### config.mk
export PLATFORM = ihp-sg13g2
export DESIGN_NAME = conv_layer_scheduler
export DESIGN_NICKNAME = d
export VERILOG_FILES = /design/src/rtl/sched_pkg.sv /design/src/rtl/layer_timer.sv /design/src/rtl/conv_layer_scheduler.sv
export SDC_FILE = /design/constraint.sdc
export NUM_CORES = 1
export LEC_CHECK = 0
export BUFFER_PORTS_ARGS = -buffer_cell sg13g2_buf_4
export CAP_MARGIN = 0
export CORE_MARGIN = 22
export CORE_UTILIZATION = 33
export DETAILED_ROUTE_END_ITERATION = 10
export HOLD_SLACK_MARGIN = 0.05
export PLACE_DENSITY = 0.51
export SKIP_CTS_REPAIR_TIMING = 1
export SLEW_MARGIN = 20
export SYNTH_ARGS = -nofsm -noshare
export SYNTH_HDL_FRONTEND = slang
export SYNTH_HIERARCHICAL = 1
export SYNTH_SLANG_ARGS = --single-unit
### constraint.sdc
create_clock -name clk -period 2.6 [get_ports clk]
set_clock_uncertainty 0.15 [all_clocks]
set_input_delay 0.26 -clock clk [delete_from_list [all_inputs] [get_ports clk]]
set_output_delay 0.26 -clock clk [all_outputs]
set_load 0.02 [all_outputs]
### src/rtl/sched_pkg.sv
// sched_pkg: state encoding and index helpers shared by the conv layer scheduler
package sched_pkg;
  localparam int MAX_LAYERS = 32;
  typedef enum logic [2:0] {S_IDLE, S_CLEAR, S_ISSUE, S_WAIT, S_NEXT, S_FINISH, S_ERROR} sched_state_t;
  function automatic int clog2_min1(input int n);
    return (n <= 2) ? 1 : $clog2(n);
  endfunction
  // lowest set bit of mask strictly above ptr, or -1 when there is none
  function automatic int next_enabled(input logic [MAX_LAYERS-1:0] mask, input int ptr);
    next_enabled = -1;
    for (int i = MAX_LAYERS - 1; i >= 0; i--) if (mask[i] && i > ptr) next_enabled = i;
  endfunction
endpackage

### src/rtl/layer_timer.sv
// layer_timer: per-layer WAIT cycle counter with clear, enable and timeout compare
//   i_clr      zero the counter
//   i_en       advance the counter one step
//   o_cnt      count of the current WAIT cycle (1 on the first WAIT cycle)
//   o_expired  o_cnt has reached TIMEOUT_CYCLES
module layer_timer #(
  parameter int TIMEOUT_CYCLES = 262143,
  parameter int CNT_W = $clog2(TIMEOUT_CYCLES + 1)
) (
  input  logic             clk,
  input  logic             reset,
  input  logic             i_clr,
  input  logic             i_en,
  output logic [CNT_W-1:0] o_cnt,
  output logic             o_expired
);
  logic [CNT_W-1:0] r_cnt;
  always_ff @(posedge clk) begin
    if (reset || i_clr) r_cnt <= '0;
    else if (i_en) r_cnt <= o_cnt;
  end
  assign o_cnt = r_cnt + CNT_W'(1);
  assign o_expired = o_cnt == CNT_W'(TIMEOUT_CYCLES);
endmodule

### src/rtl/conv_layer_scheduler.sv
// conv_layer_scheduler: runs each enabled conv engine in index order (reset, start, wait for done or timeout)
//   run_valid/run_ready  frame request handshake; layer_mask latched on accept
//   abort                cancels the frame in progress
//   layer_rst/start      one-hot single-cycle pulses to the current engine
//   layer_done           engine done levels, only the current bit is looked at
//   busy/frame_done      frame activity and completion pulse
//   error/err_layer      sticky timeout flag and the layer that timed out
//   cur_layer            layer being processed
//   last_cycles          WAIT cycles taken by the most recently completed layer
module conv_layer_scheduler
  import sched_pkg::*;
#(
  parameter int NUM_LAYERS = 4,
  parameter int TIMEOUT_CYCLES = 262143,
  parameter int LAYER_W = clog2_min1(NUM_LAYERS),
  parameter int CNT_W = $clog2(TIMEOUT_CYCLES + 1)
) (
  input  logic                  clk,
  input  logic                  reset,
  input  logic                  run_valid,
  output logic                  run_ready,
  input  logic [NUM_LAYERS-1:0] layer_mask,
  input  logic                  abort,
  output logic [NUM_LAYERS-1:0] layer_rst,
  output logic [NUM_LAYERS-1:0] layer_start,
  input  logic [NUM_LAYERS-1:0] layer_done,
  output logic                  busy,
  output logic                  frame_done,
  output logic                  error,
  output logic [LAYER_W-1:0]    err_layer,
  output logic [LAYER_W-1:0]    cur_layer,
  output logic [CNT_W-1:0]      last_cycles
);
  sched_state_t r_state;
  logic [NUM_LAYERS-1:0] r_mask, r_rst, r_start;
  logic [LAYER_W-1:0] r_ptr, r_err_layer;
  logic [CNT_W-1:0] r_last, w_cnt;
  logic r_ready, r_busy, r_frame_done, r_error, w_expired, w_abort;
  logic [NUM_LAYERS-1:0] w_oh;
  int w_first, w_next;
  assign w_first = next_enabled(MAX_LAYERS'(layer_mask), -1);
  assign w_next = next_enabled(MAX_LAYERS'(r_mask), int'(r_ptr));
  assign w_oh = NUM_LAYERS'(1) << r_ptr;
  assign w_abort = abort && (r_state inside {S_CLEAR, S_ISSUE, S_WAIT, S_NEXT});
  layer_timer #(.TIMEOUT_CYCLES(TIMEOUT_CYCLES), .CNT_W(CNT_W)) u_timer (
    .clk(clk), .reset(reset), .i_clr(r_state == S_ISSUE), .i_en(r_state == S_WAIT),
    .o_cnt(w_cnt), .o_expired(w_expired)
  );
  always_ff @(posedge clk) begin
    if (reset) begin
      r_state <= S_IDLE;
      r_mask <= '0;
      r_rst <= '0;
      r_start <= '0;
      r_ptr <= '0;
      r_err_layer <= '0;
      r_last <= '0;
      r_ready <= 1'b1;
      r_busy <= 1'b0;
      r_frame_done <= 1'b0;
      r_error <= 1'b0;
    end else begin
      r_rst <= '0;
      r_start <= '0;
      r_frame_done <= 1'b0;
      if (w_abort) begin
        r_rst <= w_oh;
        r_state <= S_IDLE;
        r_ready <= 1'b1;
        r_busy <= 1'b0;
      end else begin
        case (r_state)
          S_IDLE, S_ERROR: if (run_valid) begin
            r_mask <= layer_mask;
            r_error <= 1'b0;
            r_ready <= 1'b0;
            r_busy <= 1'b1;
            r_ptr <= (layer_mask == '0) ? '0 : LAYER_W'(w_first);
            if (layer_mask == '0) begin
              r_frame_done <= 1'b1;
              r_state <= S_FINISH;
            end else begin
              r_rst <= NUM_LAYERS'(1) << w_first;
              r_state <= S_CLEAR;
            end
          end
          S_CLEAR: begin
            r_start <= w_oh;
            r_state <= S_ISSUE;
          end
          S_ISSUE: r_state <= S_WAIT;
          S_WAIT: if (layer_done[r_ptr]) begin
            r_last <= w_cnt;
            r_state <= S_NEXT;
          end else if (w_expired) begin
            r_error <= 1'b1;
            r_err_layer <= r_ptr;
            r_rst <= w_oh;
            r_ready <= 1'b1;
            r_busy <= 1'b0;
            r_state <= S_ERROR;
          end
          S_NEXT: if (w_next < 0) begin
            r_frame_done <= 1'b1;
            r_state <= S_FINISH;
          end else begin
            r_ptr <= LAYER_W'(w_next);
            r_rst <= NUM_LAYERS'(1) << w_next;
            r_state <= S_CLEAR;
          end
          S_FINISH: begin
            r_ready <= 1'b1;
            r_busy <= 1'b0;
            r_state <= S_IDLE;
          end
          default: r_state <= S_IDLE;
        endcase
      end
    end
  end
  assign run_ready = r_ready;
  assign layer_rst = r_rst;
  assign layer_start = r_start;
  assign busy = r_busy;
  assign frame_done = r_frame_done;
  assign error = r_error;
  assign err_layer = r_err_layer;
  assign cur_layer = r_ptr;
  assign last_cycles = r_last;
endmodule

# After elaboration in Yosys (flattened, before gate mapping)
# Index checks and enable logic that the tools add are counted.
[op_classes]
mux = 39
shifts = 3
n_lt_le_gt_ge = 5
add_sub_neg = 1
eq_ne = 12
reduce_logical = 21
bitwise = 3
[ops]
columns = ["operator", "n"]
rows = [
  ["32-bit two-way mux", 7],
  ["1-bit by 32-bit << shifter with 4-bit output, first input constant", 2],
  ["32-bit by 1-bit < comparator with 1-bit output, second input constant", 1],
  ["4-bit two-way mux", 6],
  ["18-bit by 1-bit adder with 18-bit output, second input constant", 1],
  ["18-bit == test, second input constant", 1],
  ["3-bit two-way mux", 5],
  ["3-bit one-hot mux with 5 select lines", 1],
  ["4-bit one-hot mux with 3 select lines", 1],
  ["4-bit AND reduction", 3],
  ["1-bit two-way mux", 10],
  ["3-bit == test, second input constant", 3],
  ["2-bit != test, second input constant", 4],
  ["3-bit by 2-bit == test with 1-bit output, second input constant", 2],
  ["2-bit two-way mux", 3],
  ["1-bit one-hot mux with 3 select lines", 2],
  ["3-bit AND reduction", 2],
  ["5-bit AND reduction", 1],
  ["2-bit greater-than comparator, first input constant", 2],
  ["1-bit logical AND", 4],
  ["4-bit zero test", 1],
  ["1-bit one-hot mux with 2 select lines", 2],
  ["2-bit one-hot mux with 2 select lines", 1],
  ["2-bit nonzero test", 2],
  ["other kinds (14)", 17],
]
[word_totals]
wordCells = 96
out_inout_bits = 34
input_bits = 12
ff_bits = 59

# Logic depth before layout (Yosys ltp)
# Gate-level depths: netlist (run 1).
[depth]
ltp_word = 9
depth_mapped = 10
depth_no_buf = 9

# Cells and area by module
# The synthesis (run 1) kept the hierarchy.
[by_module_without_submodules]
columns = ["module", "instances", "cells_per_inst", "seq_area_each_um2", "area_per_inst_um2"]
rows = [
  ["conv_layer_scheduler", 1, 221, 1959.6, 3754.0],
  ["layer_timer", 1, 135, 881.8, 2117.4],
]

# Worst setup path before layout (run 1)
# Ideal clock, no wire load.
[synth_timing]
path_type = "register -> register"
from = "register u_timer.r_cnt[4]"
to = "register r_rst[1] (netlist: layer_rst[1])"
path_stages_with_launch = 9
n_path_buf = 0
t_required_ps = 2321
slack_ps = 1019
synth_period_minus_slack_ps = 1581
setup_ps = 129
t_arrival_ps = 1302
cell_sequence = "dfrbpq_1 nand4_1 nor4_1 xor2_1 and2_1 inv_1 or3_1 a21o_1 o21ai_1"
[synth_between]
elab_chain_len = 6
[synth_rtl]
columns = ["element", "line_no", "rtl"]
rows = [
  ["from (decl)", "layer_timer.sv:17", "logic [CNT_W-1:0] r_cnt;"],
  ["from (signal assigned)", "layer_timer.sv:20", "else if (i_en) r_cnt <= o_cnt;"],
  ["18-bit by 1-bit adder with 18-bit output", "layer_timer.sv:22", "assign o_cnt = r_cnt + CNT_W'(1);"],
  ["named net w_cnt[12]", "conv_layer_scheduler.sv:37", "logic [CNT_W-1:0] r_last, w_cnt;"],
  ["18-bit == test", "layer_timer.sv:23", "assign o_expired = o_cnt == CNT_W'(TIMEOUT_CYCLES);"],
  ["named net w_expired", "conv_layer_scheduler.sv:38", "logic r_ready, r_busy, r_frame_done, r_error, w_expired, w_abort;"],
  ["4-bit two-way mux", "conv_layer_scheduler.sv:95", "end else if (w_expired) begin"],
  ["4-bit two-way mux", "conv_layer_scheduler.sv:92", "S_WAIT: if (layer_done[r_ptr]) begin"],
  ["4-bit one-hot mux with 3 select lines", "conv_layer_scheduler.sv:72", "case (r_state)"],
  ["4-bit two-way mux", "conv_layer_scheduler.sv:66", "if (w_abort) begin"],
  ["to (signal assigned)", "conv_layer_scheduler.sv:67", "r_rst <= w_oh;"],
  ["to (signal assigned)", "conv_layer_scheduler.sv:83", "r_rst <= NUM_LAYERS'(1) << w_first;"],
  ["to (signal assigned)", "conv_layer_scheduler.sv:98", "r_rst <= w_oh;"],
  ["to (decl)", "conv_layer_scheduler.sv:35", "logic [NUM_LAYERS-1:0] r_mask, r_rst, r_start;"],
]
# The timed path passes the listed nets, and every way through them passes these cells.
# A chain may end at the register's enable or synchronous reset.

# Worst setup path in the final report (run 1)
[layout_timing]
from = "register u_timer.r_cnt[4]"
to = "register r_err_layer[1] (netlist: err_layer[1])"
[layout_between]
elab_chain_len = 3
[layout_rtl]
columns = ["element", "line_no", "rtl"]
rows = [
  ["18-bit by 1-bit adder with 18-bit output", "layer_timer.sv:22", ""],
  ["named net w_cnt[12]", "conv_layer_scheduler.sv:37", ""],
  ["18-bit == test", "layer_timer.sv:23", ""],
  ["named net w_expired", "conv_layer_scheduler.sv:38", ""],
  ["4-bit AND reduction (no source line)", "n/a", ""],
  ["to (signal assigned)", "conv_layer_scheduler.sv:97", "r_err_layer <= r_ptr;"],
  ["to (decl)", "conv_layer_scheduler.sv:36", "logic [LAYER_W-1:0] r_ptr, r_err_layer;"],
]
# The timed path passes the listed nets, and every way through them passes these cells.

==> out/results.md, run 1 <==
| Stage | Result | This run |
| --- | --- | --- |
| route | Wire length on Metal4 | 61 um |
| floorplan | Std-Cell Core Area | 17600 um2 |
| worst setup path | CP max FO | 6 |
| yosys | Mean post-synth cell area | 16.5 um2 |
| layout | Fraction of final layout cells sized beyond drive strength 1 | 0.146 |
| worst setup path | Critical-path cell with the highest stage delay | nand4_1 |
| yosys | Post-synth top area cell | dfrbpq_1 |
| worst setup path | Delay-heaviest family, CP | simple AND/OR/NAND/NOR gates |
| sta | Final setup vio count | 0 |
| worst setup path | Critical Path RT | 2.66 ns |
| worst setup path | Critical R2R Launch | u_timer/r_cnt[4] |
| sta | Time the worst path needs with I/O delays and setup | 1.86 ns |
| floorplan | Width of the chip | 177 um |
| worst setup path | Most frequent CP cell | nand2_1 |
| yosys | Top cells by area, synth | dfrbpq_1 (48%), nand2_1 (7.7%), a21oi_1 (5.7%) |
| power | Sw power | 436 uW |
| route | Post-DRT Antenna Nets | 0 |
| sta | Final count of hold timing violations | 0 |
| worst setup path | Logic depth of the worst path, buffers included | 9 |
| route | Detailed-routing iteration count for the pre-antenna-repair pass | 4 |
| worst hold path | Endpoint with the worst hold slack | frame_done |
| worst setup path | Data arrival time of the critical path | 1.92 ns |
| route | Amount of wire on Metal3 after detailed routing | 4.87 mm |
| power | Internal power | 1830 uW |
| clock tree | Number of H-tree levels | 4 |
| worst setup path | Category of the worst setup path launch point | flip-flop |
| worst hold path | Startpoint of the most critical hold path | r_state[0] |
| global routing | Final global-route overflow total | 0 |
| worst setup path | Path depth of the worst reg2reg path | 9 |
| worst setup path | Worst path bufs/invs | 1 |
| floorplan | Die Area | 31500 um2 |
| flow run | Reported max-cap violation count | 0 |
| power | Sequential fraction of design power | 0.566 |
| sta | Worst rel slew slack | 0.847 |
| worst setup path | Cells traversed along the worst timing path | nand4_1 -> nor4_1 -> xor2_1 -> and2_1 -> inv_1 -> nor3_2 -> nand2_1 -> nand2_1 -> a21oi_1 |
| worst setup path | Reg-to-reg slack, setup | 0.74 ns |
| global routing | Global-route usage over all layers | 0.0499 |
| floorplan | Boundary pin count | 46 |
| floorplan | Initial standard-cell utilization of the core | 0.334 |
| power | Switching fraction of total power | 0.193 |
| yosys | Prevailing post-synth register cell | dfrbpq_1 |
| worst hold path | Path type of the worst min-delay path | flip-flop to flip-flop |
| yosys | Post-Synthesis Cells | 356 |
| power | Pleak | 0.676 uW |
| power | Worst VDD drop | 3820 uV |
| worst hold path | Number of cells traversed by the worst hold path | 1 |
| outcome | Outcome | finished with violations |
| floorplan | Height of the chip | 177 um |
| worst setup path | Reg2reg end | err_layer[1] |
| floorplan | Well tap count | 0 |
| yosys | Number of warnings printed during yosys synthesis | 4 |
| yosys | Commonest cells post-synth | nand2_1 (62), dfrbpq_1 (58), a21oi_1 (37) |
| clock tree | Clock slew at reported path FFs | 0.03 ns |
| layout | Number of antenna repair diodes | 0 |
| worst setup path | CP peak stage delay | 0.30 ns |
| sta | Summed negative setup slack over all endpoints | 0 ns |
| layout | Area added between synthesis and finish | 23.9% |
| sta | Worst hold margin | 0.138 ns |
| worst setup path | Category of the worst setup path capture point | flip-flop |
| route | Routed via count divided by cell count | 5.51 |
| clock tree | CTS Buf Count | 17 |
| sta | Setup repair after global routing missed its margin | no |
| power | Power per standard cell area | 311 nW/um2 |
| sta | Final period utilization | 0.715 |
| sta | Max-fanout violation count | 1 |
| yosys | Combined area of all synthesized cells | 5870 um2 |
| route | Number of remaining DRC errors | 0 |
| clock tree | Maximum number of buffers from clock root to sink | 2 |
| global routing | First-pass GRT wire length | 17.4 mm |
| route | Total routed wirelength | 11.0 mm |
| global routing | Vias in the first global route | 2811 |
| placed design | DPL Wire Length | 8.55 mm |
| placed design | PortBufs | 45 |
| power | Clock Power Share | 0.329 |
| global routing | Initial antenna violation count | 0 |
| route | Via Count | 2677 |
| route | Initial drt markers | 74 |
| clock tree | Cell at the root of the clock tree | buf_4 |
| route | Metal2 layer wirelength in the final routing | 6.09 mm |
| route | Average detailed-routed wire length per instance | 22.7 um |
| yosys | Yosys reg bits | 58 |
| sta | Worst slew pin tran | 0.385 ns |
| sta | Fmax | 538 MHz |
| worst setup path | Path type of the worst setup path | flip-flop to flip-flop |
| yosys | Seq/Total Area, Yosys | 0.484 |
| outcome | Violations in the final reports | fanout limit |
| placed design | Last weighted congestion value of the routability-driven placer | 0.481 |
| clock tree | TritonCTS clock tree | done |
| global routing | Pin count of the biggest net entering global routing | 17 |
| yosys | Yosys cell types | 37 |
| clock tree | Num Clock Sinks | 58 |
| yosys | Share of the synthesized area in the top cell type | 0.484 |
| sta | Pins Over Slew Limit | 0 |
| yosys | Most frequent cell after synthesis | nand2_1 |
| clock tree | Clock latency on the worst-skew pair | 0.34 ns |
| power | Proportion of power drawn by combinational gates | 0.105 |
| layout | Nets | 494 |
| floorplan | Row Count | 35 |
-- routing by layer --
metal   GRT usage  share of wire  vias to the layer above
Metal4          0         0.0055                        2
Metal3     0.0794           0.44                       16
Metal5          0        0.00063                        -
Metal1          -              -                     1454
Metal2      0.126           0.55                     1205
-- cells by family (layout without fill, tap and decap cells) --
family | Yosys count | count (layout) | share of synthesized area
AND/OR/NAND/NOR | 180 | 180 | 0.278
flip-flops | 58 | 58 | 0.484
AO/OA/AOI/OAI | 56 | 56 | 0.0909
buffers and inverters | 30 | 104 | 0.0661
XOR/XNOR | 29 | 29 | 0.0717
other | 2 | 58 | 0.00247
multiplexers | 1 | 1 | 0.00649
-- sequential cells by signal, indices dropped and copies added (netlist names) --
register       flops
cur_layer          2
error              1
busy               1
r_state            3
last_cycles       18
layer_start        4
r_mask             3
frame_done         1
err_layer          2
u_timer/r_cnt     18
run_ready          1
layer_rst          4
-- stage by stage --
step	std cells	area, um2	power (uW)	util	setup WS (ns)
floorplan	412	6280	1480	-	1.02
global placement	456	6740	1520	0.383	0.758
detailed placement	456	6740	1520	0.383	0.741
CTS	479	7160	2280	0.407	0.726
global route	486	7280	2350	0.414	0.535
finish	486	7280	2260	0.414	0.740
-- cell usage in the layout, fill, tap and decap left out, types with 15 or more instances in the layout --
cell      netlist  routed
inv_1           9      15
nor2_1         29      29
nand3_1        18      18
buf_8           7      16
xor2_1         18      18
nand2_1        62      62
tiehi           2      58
buf_1           5      19
buf_4           2      46
dfrbpq_1       58      58
a21oi_1        37      37
-- power groups by stage --
stage | Clock [uW] | Combinational, uW | Sequential, uW
final | 744 | 238 | 1280
after global routing | 807 | 263 | 1280
after CTS | 766 | 232 | 1280
after detailed placement | 0 | 231 | 1290
after global placement | 0 | 231 | 1290
after floorplan | 0 | 179 | 1300
-- how the worst max path moves through the flow --
| stage | from | to |
|---|---|---|
| after CTS | u_timer/r_cnt[6] | err_layer[1] |
| after global routing | u_timer/r_cnt[6] | err_layer[1] |
| final | u_timer/r_cnt[4] | err_layer[1] |
| after detailed placement | u_timer/r_cnt[4] | err_layer[1] |
| after global placement | u_timer/r_cnt[6] | err_layer[0] |
| after floorplan | u_timer/r_cnt[4] | layer_rst[1] |
-- layout make-up --
| cell class | count | area (um2) |
|---|---|---|
| Clock buffer | 17 | 392 |
| Fill cell | 1108 | 10300 |
| Tie cell | 58 | 421 |
| Clock inverter | 6 | 32.7 |
| Sequential cell | 58 | 2840 |
| Multi-Input combinational cell | 266 | 2630 |
| Timing Repair Buffer | 71 | 905 |
| Inverter | 10 | 56.2 |
No activity file was read; power rests on OpenSTA's default activity.
==> run 2, diff against run 1 <==
--- a/config.mk
+++ b/config.mk
@@ -5,6 +5,7 @@
 export SDC_FILE = /design/constraint.sdc
 export NUM_CORES = 1
 export LEC_CHECK = 0
+export ABC_AREA = 1
 export BUFFER_PORTS_ARGS = -buffer_cell sg13g2_buf_4
 export CAP_MARGIN = 0
 export CORE_MARGIN = 22
==> constraint.sdc (replaced) <==
create_clock -name clk -period 1.9 [get_ports clk]
set_clock_uncertainty 0.15 [all_clocks]
set_input_delay 0.19 -clock clk [delete_from_list [all_inputs] [get_ports clk]]
set_output_delay 0.19 -clock clk [all_outputs]
set_load 0.02 [all_outputs]
==> out/results.md, run 2 <==
| Stage | Result | This run | vs previous |
| --- | --- | --- | --- |
| worst setup path | Cells traversed along the worst timing path | nand2_2 -> nor2_2 -> nand4_1 -> nor3_2 -> nand4_1 -> buf_4 -> nor2_2 -> nand3_1 -> nand2_1 -> nand2_2 -> nor3_2 -> nand3_1 -> buf_4 -> buf_1 -> nor3_1 -> nor3_1 |  |
| worst setup path | CP max FO | 5 | -1 |
| worst setup path | Data arrival time of the critical path | 2.02 ns | +0.10 ns |
| layout | Fill cell count | 1066 | -3.8% |
| route | Total routed wirelength | 11.5 mm | +4.7% |
| route | Detailed-routing iteration count for the pre-antenna-repair pass | 4 | unchanged |
| clock tree | Clock latency on the worst-skew pair | 0.33 ns | about the same |
| floorplan | Row Count | 34 | -2.9% |
| placed design | DPL Wire Length | 8.94 mm | +4.5% |
| sta | Fmax | 509 MHz | -5.3% |
| worst hold path | Path type of the worst min-delay path | input pin to flip-flop |  |
| power | Sw power | 1020 uW | +130% |
| global routing | First-pass GRT wire length | 18.3 mm | +5.1% |
| sta | Final setup vio count | 9 | +9 |
| sta | Final count of hold timing violations | 0 | unchanged |
| yosys | Seq/Total Area, Yosys | 0.497 | +0.0134 |
| floorplan | Initial standard-cell utilization of the core | 0.339 | +0.00548 |
| worst setup path | CP peak stage delay | 0.19 ns | -0.11 ns |
| global routing | Pin count of the biggest net entering global routing | 17 | unchanged |
| worst setup path | Critical Path RT | 1.96 ns | -0.70 ns |
| layout | Area added between synthesis and finish | 34.2% |  |
| yosys | Number of warnings printed during yosys synthesis | 4 | unchanged |
| power | Switching fraction of total power | 0.259 | +0.0666 |
| layout | Nets | 574 | +16% |
| outcome | Violations in the final reports | fanout limit, setup timing |  |
| power | Worst VDD drop | 4950 uV | +30% |
| floorplan | Boundary pin count | 46 | unchanged |
| worst setup path | Delay-heaviest family, CP | simple AND/OR/NAND/NOR gates |  |
| yosys | Prevailing post-synth register cell | dfrbpq_1 |  |
| worst setup path | Logic depth of the worst path, buffers included | 16 | +7 |
| global routing | Global-route usage over all layers | 0.0528 | +0.00284 |
| yosys | Share of the synthesized area in the top cell type | 0.497 | +0.0134 |
| clock tree | Clock slew at reported path FFs | 0.03 ns | about the same |
| power | Clock Power Share | 0.276 | -0.053 |
| sta | Pins Over Slew Limit | 0 | unchanged |
| worst setup path | Category of the worst setup path capture point | flip-flop |  |
| layout | Most frequent standard cell in the layout excluding fill and tap cells | tiehi |  |
| yosys | Commonest cells post-synth | nand2_1 (60), dfrbpq_1 (58), nor2_1 (57) |  |
| layout | Most frequent cells in the layout | tiehi (58), nor2_1 (56), nand2_1 (55), dfrbpq_1 (55), buf_1 (55) |  |
| route | Average detailed-routed wire length per instance | 20.1 um | -11% |
| route | Routed via count divided by cell count | 5.02 | -8.8% |
| worst setup path | Worst path bufs/invs | 3 | +2 |
| floorplan | Width of the chip | 176 um | -1.0% |
| clock tree | Number of H-tree levels | 4 | unchanged |
| flow run | Reported max-cap violation count | 0 | unchanged |
| power | Pleak | 0.606 uW | -10% |
| yosys | Most frequent cell after synthesis | nand2_1 |  |
| worst setup path | Critical path destination | err_layer[0] |  |
| route | Initial drt markers | 102 | +38% |
| power | Power per standard cell area | 515 nW/um2 | +66% |
| worst setup path | Setup crit start | u_timer/r_cnt[0] |  |
| yosys | Yosys cell types | 26 | -30% |
| yosys | Yosys reg bits | 58 | unchanged |
| outcome | Outcome | finished with violations |  |
| sta | Worst rel slew slack | 0.912 | +0.0651 |
| placed design | Pre-CTS WS | -0.0149 ns | -0.756 ns |
| sta | Setup repair after global routing missed its margin | yes |  |
| clock tree | TritonCTS clock tree | done |  |
| clock tree | Cell at the root of the clock tree | buf_4 |  |
| sta | Final period utilization | 1.03 | +0.318 |
| clock tree | Maximum number of buffers from clock root to sink | 2 | unchanged |
| sta | Max-fanout violation count | 1 | unchanged |
| route | Via Count | 2883 | +7.7% |
| worst setup path | Path type of the worst setup path | flip-flop to flip-flop |  |
| worst setup path | Reg2reg end | err_layer[0] |  |
| power | Sequential fraction of design power | 0.502 | -0.064 |
| yosys | Combined area of all synthesized cells | 5710 um2 | -2.7% |
| floorplan | Height of the chip | 176 um | -1.0% |
| sta | Worst hold margin | 0.0543 ns | -0.0839 ns |
| sta | Time the worst path needs with I/O delays and setup | 1.96 ns | +0.104 ns |
| yosys | Top cells by area, synth | dfrbpq_1 (50%), nand2_1 (7.6%), nor2_1 (7.2%) |  |
| placed design | PortBufs | 45 | unchanged |
| worst setup path | Path depth of the worst reg2reg path | 16 | +7 |
| clock tree | CTS Buf Count | 17 | unchanged |
| power | Internal power | 2920 uW | +60% |
| global routing | Initial antenna violation count | 0 | unchanged |
| global routing | Vias in the first global route | 3031 | +7.8% |
| yosys | Mean post-synth cell area | 14.4 um2 | -13% |
| global routing | Final global-route overflow total | 0 | unchanged |
| floorplan | Well tap count | 0 | unchanged |
| worst setup path | Reg-to-reg slack, setup | -0.06 ns | -0.80 ns |
| layout | Fraction of final layout cells sized beyond drive strength 1 | 0.185 | +0.0386 |
| sta | Setup ws final | -0.0639 ns | -0.804 ns |
| worst setup path | Critical R2R Launch | u_timer/r_cnt[0] |  |
| floorplan | Die Area | 30800 um2 | -2.0% |
| clock tree | Num Clock Sinks | 58 | unchanged |
| sta | Worst slew pin tran | 0.221 ns | -0.163 ns |
| worst setup path | Category of the worst setup path launch point | flip-flop |  |
| floorplan | Std-Cell Core Area | 16800 um2 | -4.3% |
| route | Post-DRT Antenna Nets | 0 | unchanged |
| worst setup path | Critical-path cell with the highest stage delay | dfrbpq_2 |  |
| route | Number of remaining DRC errors | 0 | unchanged |
| layout | Number of antenna repair diodes | 0 | unchanged |
| yosys | Post-synth top area cell | dfrbpq_1 |  |
| placed design | Last weighted congestion value of the routability-driven placer | 0.499 | +3.7% |
| power | Proportion of power drawn by combinational gates | 0.222 | +0.117 |
| yosys | Post-Synthesis Cells | 397 | +12% |
-- run 2: cell types whose count changed in the layout (fill, tap and decap cells not counted), moves of 9 or more --
| cell | previous run | this run |
|---|---|---|
| nand2_2 | 0 | 9 |
| inv_1 | 15 | 52 |
| o21ai_1 | 13 | 43 |
| buf_1 | 19 | 55 |
| xor2_1 | 18 | 3 |
| nor2_1 | 29 | 56 |
| nor2_2 | 1 | 14 |
-- run 2: layout make-up --
type | instances | area [um2] | share of cell area
sequential | 58 | 2850 | 0.371
multi-input combinational | 275 | 2480 | 0.323
timing repair buffer | 103 | 1160 | 0.151
clock buffer | 25 | 450 | 0.0587
tie | 58 | 421 | 0.0549
inverter | 49 | 283 | 0.0369
clock inverter | 6 | 32.7 | 0.00426
-- run 2: worst min-delay path, cell delays in order --
cell,delay (ns)
buf_4,0.06
nand2_1,0.06
o21ai_1,0.07
nand2_1,0.06
nand2_1,0.06
-- run 2: cells by family (layout without fill, tap and decap cells) --
| group | Yosys count | after routing | synth area share |
|---|---|---|---|
| buffers and inverters | 62 | 183 | 0.0759 |
| AND/OR/NAND/NOR | 189 | 189 | 0.276 |
| AO/OA/AOI/OAI | 76 | 76 | 0.123 |
| XOR/XNOR | 10 | 10 | 0.0254 |
| other | 2 | 58 | 0.00254 |
| flip-flops | 58 | 58 | 0.497 |
-- run 2: how the worst min path moves through the flow --
stage,startpoint,end,slack [ns],cells past startpoint
after floorplan,r_mask[3],r_mask[3],0.12,2
after global placement,r_mask[1],r_mask[1],0.13,2
after detailed placement,r_mask[3],r_mask[3],0.13,2
after CTS,reset,r_mask[2],-0.14,2
after global routing,layer_mask[2],layer_rst[2],0.07,5
final,layer_mask[2],layer_rst[2],0.05,5
-- run 2: metal layers --
layer	part of all wire	wire, um	up-vias	track usage
Metal5	0	0	-	0
Metal4	0.0098	113	0	0
Metal2	0.51	5840	1259	0.120
Metal1	-	-	1596	-
Metal3	0.48	5600	28	0.0940
-- run 2: power groups by stage --
stage	Combinational, uW	Clock [uW]	Sequential, uW
after floorplan	529	0	2020
after global routing	994	1170	2000
after detailed placement	839	0	2000
final	876	1090	1980
after CTS	847	1120	1980
after global placement	838	0	2000
-- run 2: through the flow --
stage | setup TNS (ns) | cells | cell area, um2 | total power, uW | utilization
after floorplan | -1.04 | 453 | 6130 | 2550 | -
after global placement | 0 | 527 | 6950 | 2830 | 0.412
after global routing | -2.47 | 574 | 7670 | 4160 | 0.455
final | -0.214 | 574 | 7670 | 3950 | 0.455
after CTS | -0.120 | 558 | 7430 | 3950 | 0.441
after detailed placement | -0.0281 | 527 | 6950 | 2840 | 0.412
==> run 3, diff against run 2 <==
--- a/config.mk
+++ b/config.mk
@@ -8,7 +8,7 @@
 export ABC_AREA = 1
 export BUFFER_PORTS_ARGS = -buffer_cell sg13g2_buf_4
 export CAP_MARGIN = 0
-export CORE_MARGIN = 22
+export CORE_MARGIN = 30
 export CORE_UTILIZATION = 33
 export DETAILED_ROUTE_END_ITERATION = 10
 export HOLD_SLACK_MARGIN = 0.05
==> out/results.md, run 3 (synthesis results as in run 2) <==
| Stage | Result | This run | vs previous |
| --- | --- | --- | --- |
| clock tree | Number of H-tree levels | 4 | unchanged |
| layout | Area added between synthesis and finish | 35.0% |  |
| worst setup path | Critical R2R Launch | u_timer/r_cnt[2] |  |
| route | Total routed wirelength | 11.4 mm | -1.2% |
| sta | Max-fanout violation count | 1 | unchanged |
| flow run | Reported max-cap violation count | 0 | unchanged |
| clock tree | Clock latency on the worst-skew pair | 0.33 ns | about the same |
| route | Average detailed-routed wire length per instance | 19.7 um | -2.2% |
| worst setup path | Category of the worst setup path capture point | flip-flop |  |
| clock tree | Cell at the root of the clock tree | buf_4 |  |
| worst setup path | Data arrival time of the critical path | 2.02 ns | about the same |
| power | Switching fraction of total power | 0.256 | -0.00333 |
| placed design | Pre-CTS WS | -0.0353 ns | -0.0205 ns |
| route | Via Count | 2868 | -0.52% |
| placed design | DPL Wire Length | 9.16 mm | +2.5% |
| global routing | Final global-route overflow total | 0 | unchanged |
| power | Worst VDD drop | 10900 uV | +120% |
| floorplan | Die Area | 36700 um2 | +19% |
| floorplan | Std-Cell Core Area | 16800 um2 | unchanged |
| worst setup path | Path depth of the worst reg2reg path | 16 | unchanged |
| clock tree | CTS Buf Count | 17 | unchanged |
| power | Proportion of power drawn by combinational gates | 0.221 | about the same |
| worst hold path | Number of cells traversed by the worst hold path | 5 | unchanged |
| clock tree | Num Clock Sinks | 58 | unchanged |
| power | Clock Power Share | 0.276 | about the same |
| worst setup path | CP max FO | 3 | -2 |
| worst setup path | Critical Path RT | 1.96 ns | about the same |
| power | Sequential fraction of design power | 0.502 | about the same |
| power | Power per standard cell area | 511 nW/um2 | -0.85% |
| outcome | Violations in the final reports | fanout limit, setup timing |  |
| layout | Nets | 579 | +0.87% |
| floorplan | Boundary pin count | 46 | unchanged |
| layout | Number of antenna repair diodes | 0 | unchanged |
| floorplan | Height of the chip | 192 um | +9.1% |
| clock tree | Clock slew at reported path FFs | 0.03 ns | about the same |
| power | Internal power | 2930 uW | +0.24% |
| sta | Worst hold margin | 0.0425 ns | -0.0119 ns |
| floorplan | Well tap count | 0 | unchanged |
| sta | Final count of hold timing violations | 0 | unchanged |
| sta | Pins Over Slew Limit | 0 | unchanged |
| layout | Fraction of final layout cells sized beyond drive strength 1 | 0.183 | -0.00191 |
| power | Sw power | 1010 uW | -1.5% |
| worst hold path | Startpoint of the most critical hold path | layer_mask[2] |  |
| sta | Final period utilization | 1.03 | -0.00266 |
| sta | Setup ws final | -0.0589 ns | +0.00505 ns |
| global routing | Initial antenna violation count | 0 | unchanged |
| global routing | Global-route usage over all layers | 0.0437 | -0.00905 |
| sta | Setup repair after global routing missed its margin | yes |  |
| sta | Time the worst path needs with I/O delays and setup | 1.96 ns | -0.00505 ns |
| route | Routed via count divided by cell count | 4.94 | -1.5% |
| worst setup path | Setup crit start | u_timer/r_cnt[2] |  |
| sta | Worst slew pin tran | 0.270 ns | +0.0481 ns |
| layout | Most frequent cells in the layout | buf_1 (62), tiehi (58), dfrbpq_1 (56) |  |
| global routing | Vias in the first global route | 2938 | -3.1% |
| worst setup path | Path type of the worst setup path | flip-flop to flip-flop |  |
| placed design | Last weighted congestion value of the routability-driven placer | 0.478 | -4.1% |
| worst setup path | Category of the worst setup path launch point | flip-flop |  |
| sta | Fmax | 510 MHz | +0.26% |
| route | Initial drt markers | 63 | -38% |
| clock tree | Maximum number of buffers from clock root to sink | 2 | unchanged |
| floorplan | Row Count | 34 | unchanged |
| layout | Most frequent standard cell in the layout excluding fill and tap cells | buf_1 |  |
| power | Pleak | 0.599 uW | -1.1% |
| worst hold path | Path type of the worst min-delay path | input pin to flip-flop |  |
| sta | Final setup vio count | 8 | -1 |
| floorplan | Initial standard-cell utilization of the core | 0.339 | unchanged |
| global routing | Pin count of the biggest net entering global routing | 17 | unchanged |
| route | Post-DRT Antenna Nets | 0 | unchanged |
| floorplan | Width of the chip | 192 um | +9.1% |
| sta | Worst rel slew slack | 0.893 | -0.0192 |
| placed design | PortBufs | 45 | unchanged |
| layout | Fill cell count | 1086 | +1.9% |
| route | Number of remaining DRC errors | 0 | unchanged |
| clock tree | TritonCTS clock tree | done |  |
| route | Detailed-routing iteration count for the pre-antenna-repair pass | 4 | unchanged |
| global routing | First-pass GRT wire length | 17.9 mm | -1.9% |
| outcome | Outcome | finished with violations |  |
run 3: cell types whose count changed in the layout (fill, tap and decap cells not counted), sizes merged:
cell  before  now
buf      121  127
run 3: worst paths after layout:
| kind | slack [ns] | to |
|---|---|---|
| worst max-delay path | -0.06 | err_layer[0] |
| worst min-delay path | 0.04 | layer_rst[2] |
| worst max register to register | -0.06 | err_layer[0] |
| worst min register to register | 0.14 | r_mask[3] |
run 3: power groups by stage:
stage / clock, uW / sequential (uW) / combinational, uW
after floorplan: 0 / 2020 / 529
after global placement: 0 / 1990 / 838
after detailed placement: 0 / 1990 / 838
after CTS: 1120 / 1980 / 842
after global routing: 1180 / 1990 / 999
final: 1090 / 1980 / 871
run 3: final cells by class:
| type | count | area (um2) | share of cell area |
|---|---|---|---|
| Inverter | 49 | 283 | 0.0367 |
| Tie cell | 58 | 421 | 0.0546 |
| Timing Repair Buffer | 108 | 1190 | 0.154 |
| Sequential cell | 58 | 2840 | 0.369 |
| Clock inverter | 6 | 32.7 | 0.00423 |
| Clock buffer | 26 | 457 | 0.0593 |
| Multi-Input combinational cell | 275 | 2490 | 0.322 |
run 3: metal layers:
metal / vias to the layer above / global-route usage / routed length (um)
Metal3: 15 / 0.0789 / 5720
Metal5: - / 0 / 0
Metal2: 1243 / 0.0975 / 5630
Metal1: 1610 / - / -
Metal4: 0 / 0 / 61
run 3: through the flow:
stage	TNS [ns]	std cells	area (um2)	power [uW]	utilization
detailed placement	-0.158	529	6950	2830	0.413
floorplan	-1.04	453	6130	2550	-
CTS	-0.326	561	7440	3940	0.442
global route	-2.11	580	7710	4170	0.458
global placement	0	529	6950	2830	0.413
finish	-0.281	580	7710	3940	0.458
run 3: worst max-delay path: stages, from the launching register on:
cell and delay (ns):
dfrbpq_1 0.19, nand2_2 0.07, nor2_2 0.07, nand4_1 0.15
nor3_2 0.15, nand4_1 0.10, buf_2 0.11, nor2_2 0.06
nand3_1 0.12, nand2_1 0.07, nand2_2 0.06, nor3_2 0.11
nand3_1 0.09, buf_4 0.10, buf_1 0.08, nor3_1 0.09
nor3_1 0.07
